[src/rtl/keypad_pkg.sv]
// Shared keypad definitions: event encoding, key indices, default sizes.
// Latency: n/a (constants and a pure helper function only).
// Backpressure: n/a.
package keypad_pkg;

    // Event type bit stored alongside the key index in the event FIFO
    localparam logic EVT_SHORT = 1'b0;
    localparam logic EVT_LONG  = 1'b1;

    // Key indices; S2 doubles as the calculator mode/clear key
    localparam logic [1:0] KEY_S0 = 2'd0;
    localparam logic [1:0] KEY_S1 = 2'd1;
    localparam logic [1:0] KEY_S2 = 2'd2;
    localparam logic [1:0] KEY_S3 = 2'd3;

    localparam int DEF_NUM_KEYS   = 4;
    localparam int DEF_FIFO_DEPTH = 4;

    // (base + off) mod modulus, valid for base < modulus and off < modulus,
    // so a single conditional subtract replaces a real modulo.
    function automatic int wrap_inc(input int base, input int off, input int modulus);
        int sum;
        sum = base + off;
        if (sum >= modulus) begin
            sum = sum - modulus;
        end
        return sum;
    endfunction

endpackage

[src/rtl/event_fifo.sv]
// Synchronous first-word-fall-through FIFO for key events.
// Latency: a push is visible on dout/count after the writing edge; pop takes effect at the edge.
// Backpressure: full blocks pushes (ignored when full), pop while empty is ignored.
//
// Ports: clk_db/rst clock and async active-high reset; push/din write side;
// pop/dout read side (dout forced to 0 while empty); count/full/empty status.
module event_fifo #(
    parameter int WIDTH      = 3,
    parameter int FIFO_DEPTH = 4,
    localparam int PTR_W     = $clog2(FIFO_DEPTH),
    localparam int CNT_W     = PTR_W + 1
) (
    input  logic             clk_db,
    input  logic             rst,
    input  logic             push,
    input  logic             pop,
    input  logic [WIDTH-1:0] din,
    output logic [WIDTH-1:0] dout,
    output logic [CNT_W-1:0] count,
    output logic             full,
    output logic             empty
);

    logic [WIDTH-1:0] mem_q [FIFO_DEPTH];
    logic [WIDTH-1:0] mem_d [FIFO_DEPTH];
    logic [PTR_W-1:0] wr_ptr_q, wr_ptr_d;
    logic [PTR_W-1:0] rd_ptr_q, rd_ptr_d;
    logic [CNT_W-1:0] count_q, count_d;
    logic             do_push, do_pop;

    assign full  = (count_q == CNT_W'(FIFO_DEPTH));
    assign empty = (count_q == '0);
    assign count = count_q;
    assign dout  = empty ? '0 : mem_q[rd_ptr_q];

    always_comb begin
        do_push  = push && !full;
        do_pop   = pop && !empty;
        mem_d    = mem_q;
        wr_ptr_d = wr_ptr_q;
        rd_ptr_d = rd_ptr_q;
        count_d  = count_q;
        if (do_push) begin
            mem_d[wr_ptr_q] = din;
            // Depth is a power of two, so pointer wrap is natural overflow
            wr_ptr_d        = wr_ptr_q + PTR_W'(1);
        end
        if (do_pop) begin
            rd_ptr_d = rd_ptr_q + PTR_W'(1);
        end
        if (do_push && !do_pop) begin
            count_d = count_q + CNT_W'(1);
        end else if (do_pop && !do_push) begin
            count_d = count_q - CNT_W'(1);
        end
    end

    always_ff @(posedge clk_db or posedge rst) begin
        if (rst) begin
            mem_q    <= '{default: '0};
            wr_ptr_q <= '0;
            rd_ptr_q <= '0;
            count_q  <= '0;
        end else begin
            mem_q    <= mem_d;
            wr_ptr_q <= wr_ptr_d;
            rd_ptr_q <= rd_ptr_d;
            count_q  <= count_d;
        end
    end

endmodule

[src/rtl/key_event_arbiter.sv]
// Latches per-key short/long press pulses and arbitrates them round-robin into an event FIFO.
// Latency: pulse at edge k -> FIFO write at edge k+1 -> evt_valid high after k+1 (2 cycles min).
// Backpressure: evt_valid/evt_ready; a full FIFO stalls grants and events wait in their latches.
//
// Ports: clk_db/rst clock and async active-high reset; short_press/long_press
// one-cycle pulses per key; evt_valid/evt_ready/evt_key/evt_long event handshake;
// pending_cnt FIFO occupancy; overflow sticky drop flag cleared by clr_overflow.
module key_event_arbiter
    import keypad_pkg::*;
#(
    parameter int NUM_KEYS   = DEF_NUM_KEYS,
    parameter int KEY_W      = 2,
    parameter int FIFO_DEPTH = DEF_FIFO_DEPTH,
    parameter int CNT_W      = 3
) (
    input  logic                clk_db,
    input  logic                rst,
    input  logic [NUM_KEYS-1:0] short_press,
    input  logic [NUM_KEYS-1:0] long_press,
    input  logic                evt_ready,
    input  logic                clr_overflow,
    output logic                evt_valid,
    output logic [KEY_W-1:0]    evt_key,
    output logic                evt_long,
    output logic [CNT_W-1:0]    pending_cnt,
    output logic                overflow
);

    logic [NUM_KEYS-1:0] pend_s_q, pend_s_d;
    logic [NUM_KEYS-1:0] pend_l_q, pend_l_d;
    logic [KEY_W-1:0]    rr_ptr_q, rr_ptr_d;
    logic                overflow_q, overflow_d;

    logic [NUM_KEYS-1:0] cand;
    logic [NUM_KEYS-1:0] gnt_s, gnt_l;
    logic [NUM_KEYS-1:0] drop_s, drop_l;
    logic                gnt_vld;
    logic                gnt_long;
    logic [KEY_W-1:0]    gnt_idx;
    logic [KEY_W-1:0]    scan_idx;

    logic                fifo_full;
    logic                fifo_empty;
    logic [KEY_W:0]      fifo_dout;

    always_comb begin
        cand     = pend_s_q | pend_l_q;
        gnt_vld  = 1'b0;
        gnt_idx  = '0;
        scan_idx = '0;
        // First pending key at or after rr_ptr; full uses the registered count,
        // so a same-cycle pop never opens a slot early.
        for (int off = 0; off < NUM_KEYS; off++) begin
            scan_idx = KEY_W'(wrap_inc(int'(rr_ptr_q), off, NUM_KEYS));
            if (!gnt_vld && !fifo_full && cand[scan_idx]) begin
                gnt_vld = 1'b1;
                gnt_idx = scan_idx;
            end
        end
        // Long wins over short for the granted key
        gnt_long = pend_l_q[gnt_idx];

        gnt_s = '0;
        gnt_l = '0;
        for (int i = 0; i < NUM_KEYS; i++) begin
            gnt_l[i] = gnt_vld && (gnt_idx == KEY_W'(i)) && gnt_long;
            gnt_s[i] = gnt_vld && (gnt_idx == KEY_W'(i)) && !gnt_long;
        end

        // A pulse onto a latch that is being granted this cycle simply re-arms it
        drop_s   = short_press & pend_s_q & ~gnt_s;
        drop_l   = long_press  & pend_l_q & ~gnt_l;
        pend_s_d = (pend_s_q & ~gnt_s) | short_press;
        pend_l_d = (pend_l_q & ~gnt_l) | long_press;

        rr_ptr_d = gnt_vld ? KEY_W'(wrap_inc(int'(gnt_idx), 1, NUM_KEYS)) : rr_ptr_q;

        // Set dominates clear
        overflow_d = (|drop_s) || (|drop_l) || (overflow_q && !clr_overflow);
    end

    always_ff @(posedge clk_db or posedge rst) begin
        if (rst) begin
            pend_s_q   <= '0;
            pend_l_q   <= '0;
            rr_ptr_q   <= '0;
            overflow_q <= 1'b0;
        end else begin
            pend_s_q   <= pend_s_d;
            pend_l_q   <= pend_l_d;
            rr_ptr_q   <= rr_ptr_d;
            overflow_q <= overflow_d;
        end
    end

    event_fifo #(
        .WIDTH      (KEY_W + 1),
        .FIFO_DEPTH (FIFO_DEPTH)
    ) u_event_fifo (
        .clk_db (clk_db),
        .rst    (rst),
        .push   (gnt_vld),
        .pop    (evt_valid && evt_ready),
        .din    ({gnt_idx, gnt_long}),
        .dout   (fifo_dout),
        .count  (pending_cnt),
        .full   (fifo_full),
        .empty  (fifo_empty)
    );

    assign evt_valid = !fifo_empty;
    assign evt_key   = fifo_dout[KEY_W:1];
    assign evt_long  = fifo_dout[0];
    assign overflow  = overflow_q;

endmodule

[config.mk]
export PLATFORM = asap7
export DESIGN_NAME = key_event_arbiter
export DESIGN_NICKNAME = d
export VERILOG_FILES = /design/src/rtl/keypad_pkg.sv /design/src/rtl/event_fifo.sv /design/src/rtl/key_event_arbiter.sv
export SDC_FILE = /design/constraint.sdc
export NUM_CORES = 1
export LEC_CHECK = 0
export BUFFER_PORTS_ARGS = -buffer_cell BUFx2_ASAP7_75t_R
export CORE_ASPECT_RATIO = 0.6
export CORE_UTILIZATION = 40
export CORNER = TC
export CTS_BUF_LIST = BUFx2_ASAP7_75t_R
export CTS_CLUSTER_SIZE = 30
export DETAILED_ROUTE_END_ITERATION = 10
export GPL_TIMING_DRIVEN = 0
export PLACE_DENSITY_LB_ADDON = 0.25
export SLEW_MARGIN = 10
export SYNTH_ARGS = -nofsm -noshare
export SYNTH_HDL_FRONTEND = slang
export SYNTH_SLANG_ARGS = --single-unit
[constraint.sdc]
# times in ps, capacitances in fF
create_clock -name clk_db -period 1159 [get_ports clk_db]
set_clock_uncertainty 20 [all_clocks]
set_input_delay 57.95 -clock clk_db [delete_from_list [all_inputs] [get_ports clk_db]]
set_output_delay 57.95 -clock clk_db [all_outputs]
set_load 2 [all_outputs]
[asap7_excerpts/config.mk]
# Some lines of asap7/config.mk
# A value set with ?= is a default, which the design's own settings replace.
export DONT_USE_CELLS          = *x1p*_ASAP7* *xp*_ASAP7*
export DONT_USE_CELLS          += SDF* ICG*
export IO_PLACER_H             ?= M4
export IO_PLACER_V             ?= M5
export PLACE_DENSITY ?= 0.60
export MIN_ROUTING_LAYER       ?= M2
export MIN_CLK_ROUTING_LAYER   ?= M4
export MAX_ROUTING_LAYER       ?= M7
[asap7_excerpts/tech.lef]
# Some lines of asap7/lef/asap7_tech_1x_201209.lef
LAYER M1
  TYPE ROUTING ;
  DIRECTION VERTICAL ;
  PITCH 0.036 ;
  WIDTH 0.018 ;
END M1
LAYER M2
  TYPE ROUTING ;
  DIRECTION HORIZONTAL ;
  WIDTH 0.018 ;
  PITCH 0.045 0.036 ;
END M2
LAYER M3
  TYPE ROUTING ;
  DIRECTION VERTICAL ;
  PITCH 0.036 ;
  WIDTH 0.018 ;
END M3
LAYER M4
  TYPE ROUTING ;
  DIRECTION HORIZONTAL ;
  PITCH 0.048 ;
  WIDTH 0.024 ;
END M4
LAYER M5
  TYPE ROUTING ;
  DIRECTION VERTICAL ;
  PITCH 0.048 ;
  WIDTH 0.024 ;
END M5
LAYER M6
  TYPE ROUTING ;
  DIRECTION HORIZONTAL ;
  PITCH 0.064 ;
  WIDTH 0.032 ;
END M6
LAYER M7
  TYPE ROUTING ;
  DIRECTION VERTICAL ;
  PITCH 0.064 ;
  WIDTH 0.032 ;
  TYPE ROUTING ;
  DIRECTION VERTICAL ;
END M7
# Some lines of asap7/lef/asap7sc7p5t_28_R_1x_220121a.lef
SITE asap7sc7p5t
  CLASS CORE ;
  SIZE 0.054 BY 0.270 ;
END asap7sc7p5t
[asap7_excerpts/setRC.tcl]
# Some lines of asap7/setRC.tcl
# Resistance in kohm and capacitance in fF, per um of wire. Final timing uses extracted values instead.
set_layer_rc -layer M2 -resistance 4.62311E-02 -capacitance 1.84542E-01
set_layer_rc -layer M3 -resistance 3.63251E-02 -capacitance 1.53955E-01
set_layer_rc -layer M4 -resistance 2.03083E-02 -capacitance 1.89434E-01
set_layer_rc -layer M5 -resistance 1.93005E-02 -capacitance 1.71593E-01
set_layer_rc -layer M6 -resistance 1.18619E-02 -capacitance 1.76146E-01
set_layer_rc -layer M7 -resistance 1.25311E-02 -capacitance 1.47030E-01
set_wire_rc -signal -resistance 3.23151E-02 -capacitance 1.73323E-01
set_wire_rc -clock -resistance 5.13971E-02 -capacitance 1.44549E-01
[asap7_excerpts/cells.lib]
/* Excerpt of the cell library that the flow read, with its values unchanged. It holds, for a
   selection of cell families, the type with the most instances after synthesis of run 1. Some cells
   of the worst setup path after layout of run 1 are included. Some of that path's arcs have their
   delay table, with only the index points near the path's slews and loads. Of an arc's conditions,
   only those that set its delay on the path are kept. All files have the units and conditions of
   the first. Everything else is left out. */
/* asap7/lib/NLDM/asap7sc7p5t_INVBUF_RVT_TT_nldm_220122.lib.gz */
library (asap7sc7p5t_INVBUF_RVT_TT_nldm_211120) {
  delay_model : table_lookup;
  capacitive_load_unit (1,ff);
  leakage_power_unit : "1pW";
  time_unit : "1ps";
  voltage_unit : "1V";
  nom_temperature : 25;
  nom_voltage : 0.7;
  operating_conditions (PVT_0P7V_25C) {
    process : 1;
    temperature : 25;
    voltage : 0.7;
  }
  lu_table_template (delay_template_7x7_x1) {
    variable_1 : input_net_transition;
    variable_2 : total_output_net_capacitance;
  }
  cell (BUFx6f_ASAP7_75t_R) {
    area : 0.1458;
    pin (Y) {
      direction : output;
      function : "A";
      timing () {
        related_pin : "A";
        timing_sense : positive_unate;
        timing_type : combinational;
        cell_fall (delay_template_7x7_x1) {
          index_1 ("10, 20");
          index_2 ("2.88, 5.76");
          values ( \
            "17.6858, 19.9362", \
            "21.2604, 23.4789" \
          );
        }
      }
    }
    pin (A) {
      direction : input;
      capacitance : 1.20287;
    }
  }
  cell (INVx1_ASAP7_75t_R) {
    area : 0.04374;
    leakage_power () {
      value : 51.1588;
    }
    pin (Y) {
      direction : output;
      function : "!A";
    }
    pin (A) {
      direction : input;
      capacitance : 0.619928;
    }
  }
}
/* asap7/lib/NLDM/asap7sc7p5t_OA_RVT_TT_nldm_211120.lib.gz */
library (asap7sc7p5t_OA_RVT_TT_nldm_211120) {
  lu_table_template (delay_template_7x7_x1) {
    variable_1 : input_net_transition;
    variable_2 : total_output_net_capacitance;
  }
  cell (OA22x2_ASAP7_75t_R) {
    area : 0.1458;
    pin (Y) {
      direction : output;
      function : "(A1 * B1) + (A1 * B2) + (A2 * B1) + (A2 * B2)";
      timing () {
        related_pin : "A2";
        timing_sense : positive_unate;
        timing_type : combinational;
        when : "(!A1 * B1 * !B2)";
        cell_fall (delay_template_7x7_x1) {
          index_1 ("10, 20");
          index_2 ("2.88, 5.76");
          values ( \
            "29.6791, 35.6188", \
            "32.8617, 38.8268" \
          );
        }
      }
    }
    pin (A1) {
      direction : input;
      capacitance : 0.547235;
    }
    pin (A2) {
      direction : input;
      capacitance : 0.585863;
    }
    pin (B1) {
      direction : input;
      capacitance : 0.500152;
    }
    pin (B2) {
      direction : input;
      capacitance : 0.554659;
    }
  }
}
/* asap7/lib/NLDM/asap7sc7p5t_SEQ_RVT_TT_nldm_220123.lib */
library (asap7sc7p5t_SEQ_RVT_TT_nldm_220123) {
  lu_table_template (delay_template_7x7) {
    variable_1 : input_net_transition;
    variable_2 : total_output_net_capacitance;
  }
  cell (DFFASRHQNx1_ASAP7_75t_R) {
    area : 0.37908;
    leakage_power () {
      value : 288.555;
    }
    pin (QN) {
      direction : output;
      function : "IQN";
      timing () {
        related_pin : "CLK";
        timing_sense : non_unate;
        timing_type : rising_edge;
        cell_fall (delay_template_7x7) {
          index_1 ("20, 40");
          index_2 ("2.88, 5.76");
          values ( \
            "72.3062, 85.7377", \
            "77.9739, 91.4094" \
          );
        }
      }
    }
    pin (CLK) {
      direction : input;
      capacitance : 0.462899;
    }
    pin (D) {
      direction : input;
      capacitance : 0.561679;
    }
    pin (RESETN) {
      direction : input;
      capacitance : 0.73979;
    }
    pin (SETN) {
      direction : input;
      capacitance : 1.07945;
    }
    ff (IQN,IQNN) {
      clear : "!SETN";
      clocked_on : "CLK";
      next_state : "!D";
      preset : "!RESETN";
    }
  }
}
/* asap7/lib/NLDM/asap7sc7p5t_SIMPLE_RVT_TT_nldm_211120.lib.gz */
library (asap7sc7p5t_SIMPLE_RVT_TT_nldm_211120) {
  lu_table_template (delay_template_7x7_x1) {
    variable_1 : input_net_transition;
    variable_2 : total_output_net_capacitance;
  }
  cell (AND3x2_ASAP7_75t_R) {
    area : 0.10206;
    pin (Y) {
      direction : output;
      function : "(A * B * C)";
      timing () {
        related_pin : "C";
        timing_sense : positive_unate;
        timing_type : combinational;
        cell_fall (delay_template_7x7_x1) {
          index_1 ("20, 40");
          index_2 ("1.44, 2.88, 5.76");
          values ( \
            "23.2296, 26.1804, 31.3764", \
            "29.616, 32.6338, 37.8482" \
          );
        }
      }
    }
    pin (A) {
      direction : input;
      capacitance : 0.590458;
    }
    pin (B) {
      direction : input;
      capacitance : 0.550805;
    }
    pin (C) {
      direction : input;
      capacitance : 0.584114;
    }
  }
  cell (NAND2x1_ASAP7_75t_R) {
    area : 0.08748;
    leakage_power () {
      value : 91.2355;
    }
    pin (Y) {
      direction : output;
      function : "(!A) + (!B)";
    }
    pin (A) {
      direction : input;
      capacitance : 0.990183;
    }
    pin (B) {
      direction : input;
      capacitance : 0.990331;
    }
  }
  cell (OR5x1_ASAP7_75t_R) {
    area : 0.11664;
    pin (Y) {
      direction : output;
      function : "(A) + (B) + (C) + (D) + (E)";
      timing () {
        related_pin : "D";
        timing_sense : positive_unate;
        timing_type : combinational;
        cell_fall (delay_template_7x7_x1) {
          index_1 ("5, 10, 20, 40");
          index_2 ("0.72, 1.44");
          values ( \
            "44.6908, 49.2115", \
            "45.8259, 50.3696", \
            "47.8468, 52.3726", \
            "51.3961, 55.9351" \
          );
        }
      }
    }
    pin (A) {
      direction : input;
      capacitance : 0.516661;
    }
    pin (B) {
      direction : input;
      capacitance : 0.469667;
    }
    pin (C) {
      direction : input;
      capacitance : 0.468006;
    }
    pin (D) {
      direction : input;
      capacitance : 0.468636;
    }
    pin (E) {
      direction : input;
      capacitance : 0.505944;
    }
  }
}
# --- Word-level counts from Yosys, hierarchy flattened ---
# Index checks and enable logic that the tools add are counted.
word_totals:
  ff_bits: 30
  inputBits: 12
  output_inout_bits: 8
classes:
  n_addsub: 13
  magnitude_cmp: 13
  eq_ne: 4
  mux: 32
  n_bitwise: 13
  n_reduce_logical: 42
ops:
  columns: ["op", "count"]
  rows:
  - ["logical AND 1 bit", 26]
  - ["AND 4 bit", 6]
  - ["greater-or-equal comparator 3 bit, second input constant", 6]
  - ["two-way mux 2 bit", 9]
  - ["two-way mux 3 bit", 6]
  - ["< comparator 2 x 3 -> 1 bit, second input constant", 5]
  - ["bitwise mux 12 bit", 1]
  - ["bitwise OR 4 bit", 3]
  - ["binary-select mux 1 bit (select 2 bit)", 5]
  - ["subtractor 2 x 1 -> 2 bit, second input constant", 5]
  - ["logical NOT 1 bit", 9]
  - ["two-way mux 1 bit", 9]
  - ["inverter 4 bit", 2]
  - ["OR reduction 4 bit", 2]
  - ["adder 2 x 1 -> 3 bit, second input constant", 2]
  - ["adder 2 x 2 -> 3 bit, second input constant", 2]
  - ["binary-select mux 3 bit (select 2 bit)", 1]
  - ["demux 3 bit (select 2 bit)", 1]
  - ["inverter 2 -> 3 bit", 2]
  - ["adder 2 x 1 -> 2 bit, second input constant", 2]
  - ["equality test 2 bit, second input constant", 2]
  - ["adder 3 x 1 -> 3 bit, second input constant", 1]
  - ["equality test 3 bit, second input constant", 1]
  - ["greater-or-equal comparator 2 x 3 -> 1 bit, second input constant", 1]
  - ["other kinds (7)", 8]

# --- Depth between registers and ports, before layout ---
# Gate-level depths: netlist of run 1.
logic_depth:
  word_depth: 27
  depth_mapped: 11
  ltp_nobuf: 8

# --- Modules after synthesis ---
# From an unflattened synthesis of run 1, not the netlist that was laid out.
hier_totals:
  cells_unflattened: 246
  hier_area_um2: 32.134
by_module_without_submodules:
  columns: ["mod", "instances", "cells_per_inst", "area_each_um2", "seq_area_each_um2"]
  rows:
  - ["event_fifo", 1, 123, 17.292, 7.203]
  - ["key_event_arbiter", 1, 123, 14.842, 4.170]

# --- Worst setup path before layout of run 1 ---
# OpenSTA, ideal clock, no wires.
synth_timing:
  kind: "flip-flop to flip-flop"
  startpoint: "reg u_event_fifo.count_q[0], in the netlist u_event_fifo.count[0]"
  endpoint: "reg overflow_q, in the netlist overflow"
  t_arrival_ps: 375.0
  path_slack_ps: 755.3
  stages_incl_launch_ff: 10
  n_path_buf: 1
  synth_period_minus_slack_ps: 403.7
  cell_sequence: "DFFASRHQNx1 AND2x2 AO221x1 BUFx6f OA22x2 AND3x2 OR4x1 OA211x2 OR5x1 OR3x1"
synth_between:
  elab_chain_len: 25
  elab_cells_between_ends: 47
  cone_classes: "eq/ne (4); mux (10); bitwise (4); reduce/logical (29)"
synth_rtl:
  columns: ["item", "line_no", "rtl"]
  rows:
  - ["from (decl)", "event_fifo.sv:28", "logic [CNT_W-1:0] count_q, count_d;"]
  - ["from (signal assigned)", "event_fifo.sv:68", "count_q <= count_d;"]
  - ["equality test 3 bit *", "event_fifo.sv:31", "assign full = (count_q == CNT_W'(FIFO_DEPTH));"]
  - ["logical NOT 1 bit *", "key_event_arbiter.sv:55", "if (!gnt_vld && !fifo_full && cand[scan_idx]) begin"]
  - ["logical AND 1 bit", "key_event_arbiter.sv:55", null]
  - ["two-way mux 1 bit", "key_event_arbiter.sv:55", null]
  - ["logical NOT 1 bit", "key_event_arbiter.sv:55", null]
  - ["logical AND 1 bit (2 in a row)", "key_event_arbiter.sv:55", null]
  - ["two-way mux 1 bit", "key_event_arbiter.sv:55", null]
  - ["logical NOT 1 bit", "key_event_arbiter.sv:55", null]
  - ["(+8 left out)", null, null]
  - ["two-way mux 1 bit (not written as such)", "key_event_arbiter.sv:61", "gnt_long = pend_l_q[gnt_idx];"]
  - ["logical NOT 1 bit", "key_event_arbiter.sv:67", "gnt_s[i] = gnt_vld && (gnt_idx == KEY_W'(i)) && !gnt_long;"]
  - ["logical AND 1 bit", "key_event_arbiter.sv:67", null]
  - ["inverter 4 bit", "key_event_arbiter.sv:71", "drop_s = short_press & pend_s_q & ~gnt_s;"]
  - ["AND 4 bit", "key_event_arbiter.sv:71", null]
  - ["OR reduction 4 bit", "key_event_arbiter.sv:79", "overflow_d = (|drop_s) || (|drop_l) || (overflow_q && !clr_overflow);"]
  - ["logical OR 1 bit * (2 in a row)", "key_event_arbiter.sv:79", null]
  - ["named net overflow_d", "key_event_arbiter.sv:32", "logic overflow_q, overflow_d;"]
  - ["to (signal assigned)", "key_event_arbiter.sv:92", "overflow_q <= overflow_d;"]
  - ["to (decl)", "key_event_arbiter.sv:32", null]
# Mark *: on every way through the listed nets, which the timed path passes. The rest lies on a longest branch. The select of a mux whose other input is x is not followed.
# A chain may end at the register's enable or synchronous reset.

# --- Worst setup path in the final report of run 1 ---
# Same ends and word-level chain as after synthesis.

# --- The excerpt's cells in the synthesized netlist of run 1 ---
synth_cell_usage:
  columns: ["cell_type", "count", "total_area_um2"]
  rows:
  - ["DFFASRHQNx1", 30, 11.372]
  - ["NAND2x1", 27, 2.362]
  - ["INVx1", 25, 1.094]
  - ["BUFx6f", 4, 0.583]
  - ["AND3x2", 2, 0.204]
  - ["OA22x2", 1, 0.146]
  - ["OR5x1", 1, 0.117]
  - ["types not in the excerpt (31)", 122, 13.632]
  - ["all cells", 212, 29.510]

# --- Worst setup path after layout of run 1, arc by arc ---
# Extracted parasitics: loads include the wires, and delays are computed at the effective capacitance, not at the whole load.
layout_launch:
  kind: "flip-flop to flip-flop"
  launch_clk_at_ps: 52.5
layout_path_arcs:
  columns: ["cell_type", "arc", "edges", "wire_delay_in_ps", "input_slew_ps", "fanout", "load_fF", "arc_delay_ps", "out_arrival_ps"]
  rows:
  - ["DFFASRHQNx1", "CLK -> QN", "rise -> fall", 0.0, 32.8, 5, 3.63, 79.1, 131.6]
  - ["AND2x2", "A -> Y", "fall -> fall", 0.7, 44.6, 7, 5.40, 40.8, 173.1]
  - ["AO221x1", "B1 -> Y", "fall -> fall", 0.8, 24.7, 1, 1.24, 34.7, 208.6]
  - ["BUFx6f", "A -> Y", "fall -> fall", 0.1, 15.8, 6, 5.76, 21.6, 230.2]
  - ["OA22x2", "A2 -> Y", "fall -> fall", 1.1, 12.2, 5, 4.25, 33.0, 264.3]
  - ["AND3x2", "C -> Y", "fall -> fall", 0.3, 22.5, 3, 1.83, 24.8, 289.3]
  - ["OR4x1", "C -> Y", "fall -> fall", 0.1, 12.0, 5, 4.83, 55.2, 344.7]
  - ["OA211x2", "A2 -> Y", "fall -> fall", 0.7, 44.0, 1, 0.59, 41.2, 386.6]
  - ["OR5x1", "D -> Y", "fall -> fall", 0.1, 12.6, 1, 0.79, 46.8, 433.4]
  - ["OR3x1", "C -> Y", "fall -> fall", 0.1, 16.4, 1, 0.90, 31.3, 464.8]
layout_path_end:
  t_arrival_ps: 464.9
  t_required_ps: 1189.1
  path_slack_ps: 724.2

==> results of run 1 <==
-- routing by layer --
layer,wire length (microns),global-route usage [%],vias to the layer above
M7,0,0,-
M6,0,0,0
M5,9,1.43,0
M4,58,2.92,12
M3,226,9.52,111
M2,277,18.6,1193
M1,-,-,820
-- through the flow --
stage / hold slack, ps / util (%) / instance area (sq um)
after floorplan: 40.3 / - / 30.8
after global routing: 11.3 / 48.7 / 34.8
after detailed placement: 51.0 / 47.0 / 33.6
final: 14.5 / 48.7 / 34.8
after CTS: 1.68 / 48.6 / 34.7
after global placement: 50.3 / 47.0 / 33.6
-- cell usage after synthesis, drive strengths merged (5+ instances only) --
master	instances
OA211	13
OR2	8
BUF	9
XNOR2	7
INV	27
AND2	7
OR3	8
AO21	11
NOR2	5
NAND2	27
AND3	7
DFFASRHQN	30
OA21	17
-- registers in the layout (all words and copies together) (netlist names) --
signal,cells
pend_s_q,4
rr_ptr_q,2
u_event_fifo.rd_ptr_q,2
pend_l_q,4
u_event_fifo.mem_q,12
u_event_fifo.wr_ptr_q,2
u_event_fifo.count,3
overflow,1
-- area by class of cell --
class / instances / area (sq um) / area share, %
plain buffers: 9 / 0.977 / 2.81
clock buffers: 5 / 0.365 / 1.05
clock inverters: 3 / 0.248 / 0.713
inverters: 27 / 1.21 / 3.48
multi-input cells: 145 / 15.9 / 45.8
flip-flops and latches: 30 / 11.4 / 32.7
well taps: 48 / 1.40 / 4.03
tie cells: 30 / 1.31 / 3.78
repair buffers: 27 / 1.97 / 5.66
-- critical path: stages, from the launching register on --
cell	delay (ps)
DFFASRHQNx1_ASAP7_75t_R	79
AND2x2_ASAP7_75t_R	41
AO221x1_ASAP7_75t_R	35
BUFx6f_ASAP7_75t_R	22
OA22x2_ASAP7_75t_R	33
AND3x2_ASAP7_75t_R	25
OR4x1_ASAP7_75t_R	55
OA211x2_ASAP7_75t_R	41
OR5x1_ASAP7_75t_R	47
OR3x1_ASAP7_75t_R	31
-- placed cells by master, fill, tap and decap left out, types with 2 or more instances in the layout --
master / count
BUFx3_ASAP7_75t_R: 2
AO32x1_ASAP7_75t_R: 2
AO22x1_ASAP7_75t_R: 2
OA211x2_ASAP7_75t_R: 13
BUFx6f_ASAP7_75t_R: 4
AND3x1_ASAP7_75t_R: 5
OR3x1_ASAP7_75t_R: 8
INVx1_ASAP7_75t_R: 25
OA21x2_ASAP7_75t_R: 17
AND2x2_ASAP7_75t_R: 6
NAND3x1_ASAP7_75t_R: 4
AND4x1_ASAP7_75t_R: 2
AOI21x1_ASAP7_75t_R: 2
AO221x1_ASAP7_75t_R: 2
INVx2_ASAP7_75t_R: 3
OAI21x1_ASAP7_75t_R: 4
AO21x1_ASAP7_75t_R: 11
AND3x2_ASAP7_75t_R: 2
NAND2x1_ASAP7_75t_R: 27
AOI22x1_ASAP7_75t_R: 2
XNOR2x2_ASAP7_75t_R: 6
OR2x2_ASAP7_75t_R: 8
AO31x2_ASAP7_75t_R: 3
BUFx2_ASAP7_75t_R: 35
TIEHIx1_ASAP7_75t_R: 30
DFFASRHQNx1_ASAP7_75t_R: 30
OR4x1_ASAP7_75t_R: 4
NOR2x1_ASAP7_75t_R: 5
-- repair_timing --
item,4_1_cts,5_1_grt
hold endpoints to repair,7,1
setup buffers,0,0
setup endpoints to repair,0,0
hold buffers,7,1
-- cell families (layout without fill, tap and decap cells) --
logic type,Yosys count,count (layout),synth area share (%)
buf+inv,36,71,7.41
simple gates,74,74,23.9
compound gates,62,62,25.0
flops,30,30,38.5
xor+xnor,9,9,4.99
other cells,1,30,0.148
-- power breakdown --
part | total (uW) | switching [uW] | internal (uW)
Combinational | 146 | 74.3 | 71.6
Clock | 17.9 | 12.4 | 5.57
Sequential | 65.0 | 13.4 | 51.6
-- how the worst max path moves through the flow --
stage                                     start        to  slack (ps)  cells after the start
after floorplan           u_event_fifo.count[0]  overflow         755                      9
after global placement    u_event_fifo.count[0]  overflow         731                      9
after detailed placement  u_event_fifo.count[0]  overflow         730                      9
after CTS                 u_event_fifo.count[0]  overflow         727                      9
after global routing      u_event_fifo.count[0]  overflow         716                      9
final                     u_event_fifo.count[0]  overflow         724                      9
==> summary.txt, run 1 <==
Detailed routing
  – Routed wire per std cell: 1.76 microns
  – WL final: 571 microns
  – Overall via count from detail_route: 2136
  – Drc violations: 0
  – DR iter-0 viols: 64
  – Routed via count divided by cell count: 6.59
  – Detailed-routing iteration count for the pre-antenna-repair pass: 5
  – Remaining number of nets flagged by the antenna check after routing: 0

Critical path
  – Critical path capture point type: register
  – Sort of element at the start of the critical path: register
  – Required time of the critical path: 1189 ps
  – Cells on worst reg2reg path: 9
  – Worst reg2reg startpoint: u_event_fifo.count[0]
  – Critical path data arrival time: 465 ps
  – Worst-case register-to-register setup slack: 724 ps
  – Type of the worst setup path: register to register
  – Reg-to-reg endpoint: overflow
  – Maximum fanout encountered on the critical timing path: 7

CTS
  – Buffer cell driving the clock tree root: BUFx2_ASAP7_75t_R
  – Number of buffers inserted during clock tree synthesis: 5
  – Clock Tree Buf Depth: 2
  – CTS tree: done
  – Skew-Pair Late Insertion Delay: 53 ps
  – Reg clk slew, reported paths: 34 ps
  – Number of cells upsized or downsized after cts: 0
  – CTS H-Tree Depth: 2
  – TritonCTS Sinks: 30

Min path
  – Hold/Removal Path Class: primary input to register
  – Hold-critical path depth: 3
  – Start point of the worst hold path: short_press[2]
  – End point of the worst hold path: pend_s_q[2]

Timing
  – Number of max-slew violations in the final report: 0
  – Time the worst path needs with I/O delays and setup: 435 ps
  – Final hold violation count: 0
  – Endpoints failing setup: 0
  – Worst Tran Pin Value: 264 ps
  – Final setup margin: 724 ps
  – Worst slew margin relative to its limit: 17.4%
  – Setup repair after global routing missed its margin: false
  – Setup Total Neg Slack: 0 ps
  – Highest Clock Rate: 2300 MHz
  – Post-route clock period utilization: 37.5%

Placed design
  – GP Congestion: 0.538
  – DPL Wire Length: 441 microns
  – Cell total after placement: 308
  – Worst slack after detailed placement: 730 ps
  – Count of input and output buffers: 19

Finish
  – Layout Nets: 287
  – Share of cells above drive strength 1: 38.0%
  – Layout overhead on the synthesized area: 17.8%
  – Fill cells: 365
  – Non-filler cells in the finished layout: 324
  – Diode count: 0

Die
  – Placeable core region: 71.4 sq um
  – Height of the chip: 8.65 microns
  – Die X-Extent: 13.1 microns
  – Initial core utilization: 41.3%
  – Die Outline Area: 113 sq um
  – Count of standard-cell rows: 24
  – Number of primary I/O pins: 20

Synth
  – Library cell occupying the most area in the post-synthesis netlist: DFFASRHQNx1_ASAP7_75t_R
  – Synth warnings: 1
  – Post-synthesis register bit count: 30
  – Primary flip-flop cell chosen by synthesis mapping: DFFASRHQNx1_ASAP7_75t_R
  – Area of the mapped netlist: 29.5 sq um
  – Fraction of synthesized cell area taken by the top area cell type: 38.5%
  – Top cells by area, synth: DFFASRHQNx1_ASAP7_75t_R, NAND2x1_ASAP7_75t_R, OA21x2_ASAP7_75t_R
  – Asr flop ratio synth: 100%
  – Syn avg cell area: 0.139 sq um
  – Library cells used by synthesis: 38
  – Sequential area share after synthesis: 38.5%
  – Number of instances in the synthesized netlist: 212

Power and ir drop
  – Leakage power: 0.0241 uW
  – Final Power: 229 uW
  – Largest vdd supply drop: 2450 uV
  – Power per standard cell area: 6580 nW/um^2

Global routing
  – Grt ovf: 0
  – Vias in the first global route: 1859
  – Global-route wire length before repair: 915 microns
  – Maximum number of pins on one net before global-route repair: 31
  – Combined global-route utilization of all metal layers: 6.50%

Flow run
  – Max cap viols: 0

Run status
  – Status: completed
Note: power is estimated with default switching activity, not from simulation.
==> run 2: changes to the inputs <==
ABC_AREA = 1   (was default)
clock period = 435 ps   (was 1159 ps; I/O delays follow)
==> run 2 against run 1 <==
Utilization increased by 4.8 points. Area after synthesis increased by 12%. Die area increased by 9.6%. Via count increased by 18%. Final area increased by 21%. Global-route usage increased by 0.40 points. Highest routed layer unchanged.
==> summary.txt, run 2 <==
Run status
  – Status: completed

Synth
  – Area of the mapped netlist: 33.0 sq um (+12%)
  – Primary flip-flop cell chosen by synthesis mapping: DFFASRHQNx1_ASAP7_75t_R
  – Sequential area share after synthesis: 34.4% (-4.1 points)
  – Synth warnings: 1 (unchanged)
  – Syn avg cell area: 0.134 sq um (-3.9%)
  – Library cell occupying the most area in the post-synthesis netlist: DFFASRHQNx1_ASAP7_75t_R
  – Asr flop ratio synth: 100% (unchanged)
  – Fraction of synthesized cell area taken by the top area cell type: 34.4% (-4.1 points)
  – Number of instances in the synthesized netlist: 247 (+17%)
  – Dominant cell by count in the synthesized netlist: INVx1_ASAP7_75t_R
  – Library cells used by synthesis: 34 (-11%)
  – Post-synthesis register bit count: 30 (unchanged)
  – Top cells by area, synth: DFFASRHQNx1_ASAP7_75t_R, AOI21x1_ASAP7_75t_R, OAI21x1_ASAP7_75t_R
  – Most frequent cells after synthesis: INVx1_ASAP7_75t_R, DFFASRHQNx1_ASAP7_75t_R, AOI21x1_ASAP7_75t_R

Finish
  – Fill cells: 409 (+12%)
  – Number of flip-flops in the largest register: 12 (unchanged)
  – Layout overhead on the synthesized area: 27.5%
  – Most frequent cells in the layout: BUFx2_ASAP7_75t_R, INVx1_ASAP7_75t_R, DFFASRHQNx1_ASAP7_75t_R, TIEHIx1_ASAP7_75t_R, AOI21x1_ASAP7_75t_R
  – Leading cell type in the layout, fill and taps excluded: BUFx2_ASAP7_75t_R
  – Diode count: 0 (unchanged)
  – Largest regs: u_event_fifo.mem_q (12), pend_l_q (4), pend_s_q (4)
  – Layout Nets: 361 (+26%)
  – Non-filler cells in the finished layout: 400 (+23%)
  – Share of cells above drive strength 1: 34.3% (-3.8 points)
  – Reg with most FFs: u_event_fifo.mem_q

Global routing
  – Vias in the first global route: 2172 (+17%)
  – Combined global-route utilization of all metal layers: 6.91% (+0.40 points)
  – Grt ovf: 0 (unchanged)
  – Maximum number of pins on one net before global-route repair: 31 (unchanged)
  – Global-route wire length before repair: 1060 microns (+15%)

Detailed routing
  – Routed via count divided by cell count: 6.29 (-4.7%)
  – Remaining number of nets flagged by the antenna check after routing: 0 (unchanged)
  – Routed wire per std cell: 1.69 microns (-4.1%)
  – Drc violations: 0 (unchanged)
  – Detailed-routing iteration count for the pre-antenna-repair pass: 3 (-2)
  – DR iter-0 viols: 34 (-47%)
  – Overall via count from detail_route: 2514 (+18%)
  – WL final: 676 microns (+18%)

Timing
  – Setup Total Neg Slack: 0 ps (unchanged)
  – Endpoints failing setup: 0 (unchanged)
  – Highest Clock Rate: 2310 MHz (+0.26%)
  – Worst slew margin relative to its limit: 18.1% (+0.74 points)
  – Time the worst path needs with I/O delays and setup: 434 ps (-1.13 ps)
  – Setup repair after global routing missed its margin: true
  – Worst Tran Pin Value: 262 ps (-2.37 ps)
  – Number of max-slew violations in the final report: 0 (unchanged)
  – Post-route clock period utilization: 99.7% (+62 points)
  – Final setup margin: 1.37 ps (-723 ps)
  – Final hold violation count: 0 (unchanged)

Critical path
  – Crit path top cell by count: BUFx3_ASAP7_75t_R
  – Type of the worst setup path: register to register
  – Required time of the critical path: 451 ps (-738 ps)
  – Critical path data arrival time: 449 ps (-16 ps)
  – Sort of element at the start of the critical path: register
  – Maximum fanout encountered on the critical timing path: 4 (-3)
  – Worst reg2reg startpoint: rr_ptr_q[0]
  – Start point of the critical path: rr_ptr_q[0]
  – Cell with the largest stage delay on the worst path: DFFASRHQNx1_ASAP7_75t_R
  – Critical path capture point type: register
  – Cell-by-cell trace of the critical path: BUFx6f -> BUFx3 -> AOI21x1 -> INVx1 -> NAND2x1 -> OA21x2 -> AND2x2 -> INVx2 -> NOR3x2 -> BUFx3 -> OAI21x1 -> AOI21x1 -> NOR2x2 -> BUFx3 -> NAND2x1 -> OA21x2
  – Delay of the slowest cell on the worst path: 65 ps (-14 ps)

Die
  – Die X-Extent: 13.7 microns (+4.9%)
  – Number of primary I/O pins: 20 (unchanged)
  – Die Outline Area: 124 sq um (+9.6%)
  – Height of the chip: 9.04 microns (+4.5%)
  – Placeable core region: 78.7 sq um (+10%)
  – Count of standard-cell rows: 25 (+4.2%)
  – Initial core utilization: 42.0% (+0.62 points)

CTS
  – TritonCTS Sinks: 30 (unchanged)
  – CTS tree: done
  – Number of buffers inserted during clock tree synthesis: 5 (unchanged)
  – Buffer cell driving the clock tree root: BUFx2_ASAP7_75t_R
  – CTS H-Tree Depth: 2 (unchanged)
  – Clock Tree Buf Depth: 2 (unchanged)
  – Reg clk slew, reported paths: 29 ps (-5 ps)
  – Skew-Pair Late Insertion Delay: 51 ps (-2 ps)

Flow run
  – Max cap viols: 0 (unchanged)

Placed design
  – GP Congestion: 0.556 (+3.4%)
  – Cell total after placement: 345 (+12%)
  – DPL Wire Length: 506 microns (+15%)
  – Worst slack after detailed placement: -34.3 ps (-765 ps)
  – Count of input and output buffers: 19 (unchanged)

Min path
  – Start point of the worst hold path: long_press[0]
  – Hold/Removal Path Class: primary input to register
## run 2: cell types whose count changed after synthesis, moves of 7 or more
cell                 previous run  this run
OA21x2_ASAP7_75t_R             17         3
OR3x1_ASAP7_75t_R               8         1
OA211x2_ASAP7_75t_R            13         0
NAND2x1_ASAP7_75t_R            27        16
INVx1_ASAP7_75t_R              25        34
AOI21x1_ASAP7_75t_R             2        27
OAI21x1_ASAP7_75t_R             4        25
NOR2x1_ASAP7_75t_R              5        24
AO21x1_ASAP7_75t_R             11        25
## run 2: logic make-up after synthesis
family | after synthesis | share of synthesized area [%]
AND/OR/NAND/NOR | 81 | 26.7
flip-flops | 30 | 34.4
XOR/XNOR | 7 | 3.44
buffers and inverters | 45 | 7.99
AO/OA/AOI/OAI | 83 | 27.3
other | 1 | 0.132
## run 2: final timing paths
| path | endpoint | slack (ps) | cells past startpoint |
|---|---|---|---|
| min in group asynchronous | u_event_fifo.mem_q[5] | 11 | 2 |
| max in group asynchronous | u_event_fifo.count[1] | 338 | 2 |
| worst min register to register | u_event_fifo.mem_q[0] | 37 | 1 |
| worst min-delay path | pend_l_q[0] | 3 | 5 |
| worst max register to register | u_event_fifo.mem_q[6] | 1 | 16 |
| worst max-delay path | u_event_fifo.mem_q[6] | 1 | 16 |
## run 2: cell type report
cell class / instances / area [sq um] / area share [%]
flip-flops and latches: 30 / 11.4 / 27.0
inverters: 39 / 1.90 / 4.50
repair buffers: 66 / 5.50 / 13.0
tie cells: 30 / 1.31 / 3.12
clock inverters: 2 / 0.117 / 0.277
multi-input cells: 171 / 19.2 / 45.7
clock buffers: 6 / 0.437 / 1.04
well taps: 50 / 1.46 / 3.46
plain buffers: 6 / 0.787 / 1.87
## run 2: critical path: cells and delay by family, from the launching register on
kind                   cells  cell delay (ps)
AO/OA/AOI/OAI              5               94
AND/OR/NAND/NOR            5              104
flip-flops                 1               65
buffers and inverters      6              128
## run 2: what timing repair did
item,CTS,global route
endpoints found under the setup margin,11,10
cloned,0,1
pin swaps,1,10
setup buffers,9,13
hold buffers,22,3
resized for setup,0,6
endpoints found under the hold margin,11,3
## run 2: routing by layer
layer | GRT usage (%) | wire length [microns] | vias up
M7 | 0 | 0 | -
M1 | - | - | 973
M2 | 18.4 | 331 | 1413
M3 | 11.3 | 281 | 115
M5 | 1.14 | 7 | 0
M4 | 2.72 | 55 | 13
M6 | 0 | 0 | 0
## run 2: stage by stage
step           cell area [sq um]  hold slack, ps  utilization (%)
2_1_floorplan               34.3            6.13                -
3_3_place_gp                37.1            24.0             47.2
3_5_place_dp                37.1            24.4             47.2
4_1_cts                     40.3           0.615             51.1
5_1_grt                     42.1           0.324             53.5
6_report                    42.1            2.58             53.5
Power of run 2 is not shown: default switching activity piles up to over one toggle a cycle in this logic, so the estimate is an artifact.
==> run 3: changes to the inputs <==
ABC_CLOCK_PERIOD_IN_PS = 435   (was default)
REMOVE_ABC_BUFFERS = 1   (was default)
SETUP_SLACK_MARGIN = 40.0   (was default)
==> run 3 against run 2 <==
Hold slack got worse by 0.17 ps. Via count is 3.2% higher. Die area stayed put. Final area up 4.3%. Sequential cell count unchanged. Utilization is 2.3 points higher. Global-route usage increased by 0.27 points. Sequential share of layout area fell by 1.1 points. Maximum frequency is 0.47% higher. Largest cell class unchanged.
==> summary.txt, run 3 (synthesis gave the netlist of run 2 again) <==
Finish
  – Total non-filler cell area in the finished layout: 43.9 sq um (+4.3%)
  – Layout Nets: 378 (+4.7%)
  – Share of cells above drive strength 1: 39.0% (+4.7 points)
  – Number of flip-flops in the largest register: 12 (unchanged)
  – Layout overhead on the synthesized area: 32.9%
  – Leading cell type in the layout, fill and taps excluded: BUFx2_ASAP7_75t_R
  – Most frequent cells in the layout: BUFx2_ASAP7_75t_R, BUFx3_ASAP7_75t_R, INVx1_ASAP7_75t_R
  – Largest regs: u_event_fifo.mem_q (12), pend_l_q (4), pend_s_q (4)
  – Diode count: 0 (unchanged)
  – Reg with most FFs: u_event_fifo.mem_q

CTS
  – Clock Tree Buf Depth: 2 (unchanged)
  – CTS H-Tree Depth: 2 (unchanged)
  – Number of buffers inserted during clock tree synthesis: 5 (unchanged)
  – Buffer cell driving the clock tree root: BUFx2_ASAP7_75t_R
  – CTS tree: done
  – Reg clk slew, reported paths: 33 ps (+4 ps)
  – TritonCTS Sinks: 30 (unchanged)
  – Skew-Pair Late Insertion Delay: 52 ps (about the same)

Critical path
  – Type of the worst setup path: register to register
  – Required time of the critical path: 449 ps (-2 ps)
  – Worst-case register-to-register setup slack: 3 ps (+2 ps)
  – Cell with the largest stage delay on the worst path: DFFASRHQNx1_ASAP7_75t_R
  – Cell-by-cell trace of the critical path: BUFx6f -> BUFx6f -> XNOR2x1 -> OAI21x1 -> NAND2x1 -> AOI21x1 -> AOI21x1 -> BUFx3 -> OAI21x1 -> AOI21x1 -> NOR2x2 -> AOI21x1 -> NOR2x1 -> NAND3x1
  – Critical path data arrival time: 446 ps (-4 ps)
  – Delay of the slowest cell on the worst path: 66 ps (about the same)
  – Crit path top cell by count: AOI21x1_ASAP7_75t_R
  – Sort of element at the start of the critical path: register
  – Maximum fanout encountered on the critical timing path: 5 (+1)
  – Critical path capture point type: register

Global routing
  – Vias in the first global route: 2293 (+5.6%)
  – Maximum number of pins on one net before global-route repair: 31 (unchanged)
  – Combined global-route utilization of all metal layers: 7.18% (+0.27 points)
  – Global-route wire length before repair: 1110 microns (+5.0%)
  – Grt ovf: 0 (unchanged)

Timing
  – Final setup margin: 3.39 ps (+2.02 ps)
  – Worst Tran Pin Value: 111 ps (-151 ps)
  – Time the worst path needs with I/O delays and setup: 432 ps (-2.02 ps)
  – Final hold violation count: 0 (unchanged)
  – Post-route clock period utilization: 99.2% (-0.46 points)
  – Setup Total Neg Slack: 0 ps (unchanged)
  – Number of max-slew violations in the final report: 0 (unchanged)
  – Endpoints failing setup: 0 (unchanged)
  – Worst slew margin relative to its limit: 65.3% (+47 points)
  – Setup repair after global routing missed its margin: true
  – Highest Clock Rate: 2320 MHz (+0.47%)

Placed design
  – Dpl cell area: 36.4 sq um (-2.1%)
  – Count of input and output buffers: 19 (unchanged)
  – DPL Wire Length: 480 microns (-5.3%)
  – GP Congestion: 0.567 (+1.9%)
  – Worst slack after detailed placement: -121 ps (-86.5 ps)

Detailed routing
  – Detailed-routing iteration count for the pre-antenna-repair pass: 2 (-1)
  – Routed wire per std cell: 1.68 microns (-0.39%)
  – WL final: 702 microns (+3.8%)
  – DR iter-0 viols: 34 (unchanged)
  – Routed via count divided by cell count: 6.22 (-0.99%)
  – Remaining number of nets flagged by the antenna check after routing: 0 (unchanged)
  – Overall via count from detail_route: 2595 (+3.2%)
  – Drc violations: 0 (unchanged)

Flow run
  – Max cap viols: 0 (unchanged)

Die
  – Die Outline Area: 124 sq um (unchanged)
  – Count of standard-cell rows: 25 (unchanged)
  – Height of the chip: 9.04 microns (unchanged)
  – Initial core utilization: 42.0% (unchanged)
  – Die X-Extent: 13.7 microns (unchanged)
  – Placeable core region: 78.7 sq um (unchanged)
  – Number of primary I/O pins: 20 (unchanged)

Run status
  – Status: completed

Min path
  – Hold/Removal Path Class: primary input to asynchronous set/reset pin
## run 3: layer usage
layer / GRT usage [%] / share of wire [%] / wire (microns) / vias to the layer above
M6: 0 / 0 / 0 / 0
M5: 1.53 / 1.7 / 12 / 0
M3: 12.5 / 43 / 303 / 111
M4: 1.99 / 8.5 / 60 / 16
M2: 18.8 / 47 / 327 / 1461
M7: 0 / 0 / 0 / -
M1: - / - / - / 1007
## run 3: worst max-delay path: cells and delay by family (launching register included)
family                 cells  cell delay, ps
XOR/XNOR                   1              28
AND/OR/NAND/NOR            4              86
buffers and inverters      3              76
flip-flops                 1              66
AO/OA/AOI/OAI              6             132
## run 3: metrics by stage
stage                     cells  util [%]  hold WS, ps
after floorplan             270         -         6.13
after global placement      339      46.2         24.1
after detailed placement    339      46.2         24.7
after CTS                   401      53.7         2.50
after global routing        417      55.8         1.20
final                       417      55.8         2.42
## run 3: layout make-up
type                            count  area (sq um)
Fill cell                         427          34.8
Clock buffer                        6         0.437
Timing Repair Buffer               89          7.70
Sequential cell                    30          11.4
Clock inverter                      2         0.117
Multi-Input combinational cell    171          19.6
Inverter                           39          1.92
Tap cell                           50          1.46
Tie cell                           30          1.31
## run 3: final timing paths
check / startpoint / end / depth (start not counted)
max: rr_ptr_q[0] / overflow / 14
min: rst / pend_l_q[1] / 4
max reg2reg: rr_ptr_q[0] / overflow / 14
min reg2reg: u_event_fifo.mem_q[0] / u_event_fifo.mem_q[0] / 1
max in group asynchronous: rst / u_event_fifo.mem_q[0] / 6
min in group clk_db: short_press[2] / pend_s_q[2] / 4
## run 3: timing repair
action	in CTS	in global routing
gates resized for setup	14	5
endpoints found under the hold margin	11	12
setup endpoints to repair	28	24
cloned	0	0
hold buffers	24	3
setup buffers	30	11
pin swaps	22	17
Power of run 3 is left out for the same reason.
